--- config.mk ---
export PLATFORM = ihp-sg13g2
export DESIGN_NAME = run_pattern_tx
export DESIGN_NICKNAME = d
export VERILOG_FILES = /design/src/rtl/run_pattern_tx.sv
export SDC_FILE = /design/constraint.sdc
export NUM_CORES = 1
export LEC_CHECK = 0
export BUFFER_PORTS_ARGS = -buffer_cell sg13g2_buf_2
export CELL_PAD_IN_SITES_DETAIL_PLACEMENT = 1
export CELL_PAD_IN_SITES_GLOBAL_PLACEMENT = 2
export CORE_AREA = 18 18 81 84
export CTS_CLUSTER_DIAMETER = 80
export DETAILED_ROUTE_END_ITERATION = 8
export DIE_AREA = 0 0 99 102
export MAX_ROUTING_LAYER = Metal4
export PLACE_DENSITY_LB_ADDON = 0.1
export RECOVER_POWER = 25
export SETUP_SLACK_MARGIN = 0.5
export SLEW_MARGIN = 20
export SYNTH_ARGS = -nofsm -noshare
export SYNTH_HDL_FRONTEND = slang
export SYNTH_SLANG_ARGS = --single-unit
--- constraint.sdc ---
create_clock -name clk -period 1.5 [get_ports clk]
set_input_delay 0.15 -clock clk [delete_from_list [all_inputs] [get_ports clk]]
set_output_delay 0.15 -clock clk [all_outputs]
set_load 0.01 [all_outputs]
--- src/rtl/run_pattern_tx.sv ---
// run_pattern_tx: serial run-length bit generator feeding the detector's w
// input, with a registered predicted-hit flag aligned to each emitted bit.
module run_pattern_tx #(
    parameter int LEN_W      = 4,
    parameter int RUN_THRESH = 5
) (
    input  logic             clk,
    input  logic             reset_n,
    input  logic             cmd_valid,
    output logic             cmd_ready,
    input  logic             cmd_bit,
    input  logic [LEN_W-1:0] cmd_len,
    output logic             w,
    output logic             w_valid,
    output logic             run_hit,
    output logic             done
);

    typedef enum logic {
        IDLE,
        SEND
    } state_t;

    localparam logic [3:0]       THRESH  = 4'(RUN_THRESH);
    localparam logic [LEN_W-1:0] ONE_LEN = LEN_W'(1);

    state_t           state, state_d;
    logic [LEN_W-1:0] remaining, remaining_d;
    logic [3:0]       run_cnt, run_cnt_d;
    logic             prev_valid, prev_valid_d;
    logic             w_d, w_valid_d, run_hit_d, done_d;
    logic             last_bit, accept, emit, emit_bit;

    // The bit currently on w is the final one of its command.
    assign last_bit  = (state == SEND) && (remaining == ONE_LEN);
    // Ready depends on state only; gating with reset_n keeps it low during reset.
    assign cmd_ready = reset_n && ((state == IDLE) || last_bit);
    assign accept    = cmd_valid && cmd_ready;

    // Next-state, next-output and run-tracking logic.
    always_comb begin
        // NOTE: every variable gets a default first so no path can infer a latch.
        state_d      = state;
        remaining_d  = remaining;
        run_cnt_d    = run_cnt;
        prev_valid_d = prev_valid;
        w_d          = w;
        w_valid_d    = 1'b0;
        run_hit_d    = 1'b0;
        done_d       = 1'b0;
        emit         = 1'b0;
        emit_bit     = w;

        case (state)
            IDLE: begin
                if (accept) begin
                    if (cmd_len != '0) begin
                        state_d     = SEND;
                        remaining_d = cmd_len;
                        emit        = 1'b1;
                        emit_bit    = cmd_bit;
                    end else begin
                        done_d = 1'b1;
                    end
                end
            end
            SEND: begin
                if (remaining > ONE_LEN) begin
                    remaining_d = remaining - ONE_LEN;
                    emit        = 1'b1;
                end else begin
                    done_d = 1'b1;
                    if (accept && (cmd_len != '0)) begin
                        remaining_d = cmd_len;
                        emit        = 1'b1;
                        emit_bit    = cmd_bit;
                    end else begin
                        state_d     = IDLE;
                        remaining_d = '0;
                    end
                end
            end
            default: begin
                state_d     = IDLE;
                remaining_d = '0;
            end
        endcase

        // Run length continues across command boundaries and idle gaps.
        if (emit) begin
            w_d          = emit_bit;
            w_valid_d    = 1'b1;
            prev_valid_d = 1'b1;
            if (prev_valid && (emit_bit == w)) begin
                run_cnt_d = (run_cnt >= THRESH) ? THRESH : run_cnt + 4'd1;
            end else begin
                run_cnt_d = 4'd1;
            end
            run_hit_d = (run_cnt_d >= THRESH);
        end
    end

    // State and registered outputs; reset aborts any command in flight.
    always_ff @(posedge clk or negedge reset_n) begin
        if (!reset_n) begin
            state      <= IDLE;
            remaining  <= '0;
            run_cnt    <= 4'd0;
            prev_valid <= 1'b0;
            w          <= 1'b0;
            w_valid    <= 1'b0;
            run_hit    <= 1'b0;
            done       <= 1'b0;
        end else begin
            // NOTE: non-blocking assignments so all registers update from pre-edge values.
            state      <= state_d;
            remaining  <= remaining_d;
            run_cnt    <= run_cnt_d;
            prev_valid <= prev_valid_d;
            w          <= w_d;
            w_valid    <= w_valid_d;
            run_hit    <= run_hit_d;
            done       <= done_d;
        end
    end

endmodule

==> results.json <==
{
  "fillers": 307,
  "min_from": "cmd_len[3]",
  "required_ps": 1350,
  "ir_drop_mv": 4.222,
  "ioPinCount": 13,
  "place_hpwl_um": 1898,
  "path_class": "flop to output port",
  "slew_headroom": 0.9123,
  "wl_metal2_um": 1567,
  "leakagePower_nw": 156.0,
  "dp_slack_ps": 412.2,
  "placed_area_um2": 1239,
  "pwr-share-clk": 0.080,
  "final_net_count": 113,
  "path_max_fanout": 2,
  "drv_slew": 0,
  "synth-seq-cells": 12,
  "clockBufferDepth": 2,
  "fmax_mhz": 925.7,
  "hp-class": "input pin to flop",
  "routabilityCongestion": 0.5838,
  "routed_via_density": 5.816,
  "crit_family": "simple AND/OR/NAND/NOR gates",
  "combinationalPowerShare": 0.398,
  "ctsHoldBuffers": 0,
  "syn_to_final_growth_pct": 28.59,
  "cts_sinks": 12,
  "synth_area_leader_cell": "dfrbpq_1",
  "critPathSlowestCell": "dfrbpq_2",
  "syn-num-nets": 77,
  "outcome": "complete, no violations",
  "htreeDepth": 1,
  "first_pass_iters": 4,
  "crit_start": "remaining[1]",
  "fin_util": 0.3602,
  "dieHeight_um": 102,
  "seq_area_frac_synth": 0.5235,
  "fin_area_um2": 1444,
  "dieArea_um2": 10100,
  "drtIter0Drc": 45,
  "cts_tree": "built",
  "ys_types": 23,
  "drc": 0,
  "maxCapViolCount": 0,
  "cp-end-kind": "output port",
  "io_buffers": 12,
  "yosysWarnings": 1,
  "path_buf_inv": 2,
  "seqCellArea_um2": 596.9,
  "netSwitchingFraction": 0.3216,
  "netlist_area_um2": 1123,
  "cp_cell_sequence": "or3_1, o21ai_1, buf_1, and2_1, buf_2",
  "worst_pin_slew_ps": 219.9,
  "dieWidth_um": 99,
  "route.metal4.wl_um": 38,
  "synth_cells": 69,
  "num_tap_cells": 0,
  "grt_pass1_vias": 656,
  "path_clk_slew_ps": 60,
  "n_antenna_cell": 0,
  "overflow": 0,
  "fin_crit_ps": 1080,
  "grt_max_degree": 9,
  "power_frac_seq": 0.523,
  "rsz0062_at_grt": "true",
  "timing.rr.start": "remaining[1]",
  "power_density_nw_per_um2": 929.9,
  "antenna_found_initial": 0,
  "initial_utilization": 0.2801,
  "num_vias": 599,
  "drive_above_1_share": 0.3107,
  "grt_pass1_wl_um": 4204,
  "synth_top_cell_area_share": 0.5235,
  "critical_path_arrival_ps": 930,
  "intPower_mw": 0.9109,
  "rows": 17,
  "p_sw_mw": 0.4319,
  "root_buffer": "buf_2",
  "setup_slack_ps": 419.8,
  "multiInputGateArea_um2": 535.2,
  "setup_viol": 0,
  "syn_avg_cell_area_um2": 16.28,
  "fin_worst_skew_ps": 6.526,
  "worstSkewPairLatency_ps": 170,
  "grt_util_all_layers": 0.05328,
  "final_hold_viol_count": 0,
  "ant_nets": 0,
  "dr_wl_metal3_um": 985,
  "core_um2": 4010,
  "cts-buffers-inserted": 3,
  "cp-start-kind": "flop",
  "fin_setup_tns_ps": 0,
  "routed_wl_um": 2591,
  "synthTopCellsByArea": "dfrbpq_1 52%, o21ai_1 7.3%, nor2_1 5.8%",
  "slowest_delay_ps": 200,
  "wire_per_inst_um": 25.16,
  "drv_fanout": 0,
  "fin_crit_sh": 0.7201
}
cells by family after synthesis:
kind of cell,count (synthesis),share of synthesized area
AO/OA/AOI/OAI,20,0.1809
multiplexers,1,0.01616
AND/OR/NAND/NOR,28,0.2230
buffers and inverters,6,0.03070
flip-flops,12,0.5235
XOR/XNOR,2,0.02585
final cells by class:
type                    count  share of cell area
clock buffers               3             0.01884
inverters                   6             0.02387
multi-input cells          51              0.3706
flip-flops and latches     12              0.4133
repair buffers             31              0.1734
registers in the layout (all words and copies together), names as in the netlist:
| name | cells |
|---|---|
| state | 1 |
| run_hit | 1 |
| w | 1 |
| prev_valid | 1 |
| done | 1 |
| remaining | 4 |
| run_cnt | 3 |
cell usage in the layout (no fill, tap or decap), drive strengths merged:
master and n:
a221oi 2, a22oi 3, nand2 6, xnor2 1, or3 1, nand3 2
a21oi 6, nor2 9, nand2b 1, xor2 1, dfrbpq 12, inv 6
nand4 1, or4 1, nor4 1, and2 2, buf 34, nor3 1
o21ai 9, and3 2, nor2b 1, mux2 1
cell usage after synthesis:
cell type,count
and2_1,2
nor4_1,1
nand2b_1,1
xor2_1,1
xnor2_1,1
nand4_1,1
a21oi_1,5
nand2_1,6
inv_1,5
or3_1,1
nor2_1,9
dfrbpq_1,12
a21oi_2,1
o21ai_1,9
a221oi_1,2
mux2_1,1
and3_1,2
a22oi_1,3
nor2b_2,1
nand3_1,2
nor3_1,1
inv_2,1
or4_1,1
per-stage QoR:
step / instances / hold WS (ps) / power [mW]
detailed placement: 82 / 280.4 / 1.087
floorplan: 69 / 245.6 / 0.9365
CTS: 96 / 140.3 / 1.283
finish: 103 / 157.2 / 1.343
global route: 103 / 155.1 / 1.444
global placement: 82 / 279.9 / 1.100
final timing paths:
path                                     end  slack, ps  cells after the start
worst max-delay path               cmd_ready        420                      5
worst max register to register    run_cnt[1]        430                      8
min in group asynchronous       remaining[1]        310                      1
worst min register to register       run_hit        300                      1
max in group asynchronous         run_cnt[0]        900                      2
worst min-delay path            remaining[3]        160                      3
layer usage:
metal	share of wire	track usage	vias to the layer above
Metal1	-	-	322
Metal2	0.60	0.1091	269
Metal3	0.38	0.05128	8
Metal4	0.015	0	0
Metal5	0	-	-
worst reg2reg max path, stage delays in order, from the launching register on:
cell	delay, ps
dfrbpq_2	200
or3_1	160
o21ai_1	140
buf_2	130
buf_1	70
buf_2	70
nand3_1	70
a22oi_1	90
o21ai_1	50
power by group through the flow:
stage	Combinational, mW	Clock, mW	Sequential, mW
2_1_floorplan	0.240	0	0.696
3_3_place_gp	0.385	0	0.715
3_5_place_dp	0.375	0	0.712
4_1_cts	0.465	0.109	0.709
5_1_grt	0.608	0.123	0.714
6_report	0.534	0.107	0.702
what timing repair did:
item / 4_1_cts / 5_1_grt
setup buffers: 11 / 7
pin swaps: 7 / 11
hold endpoints to repair: 0 / 0
gates resized for setup: 7 / 6
setup endpoints to repair: 10 / 12
Power figures use the tool's default switching activity.
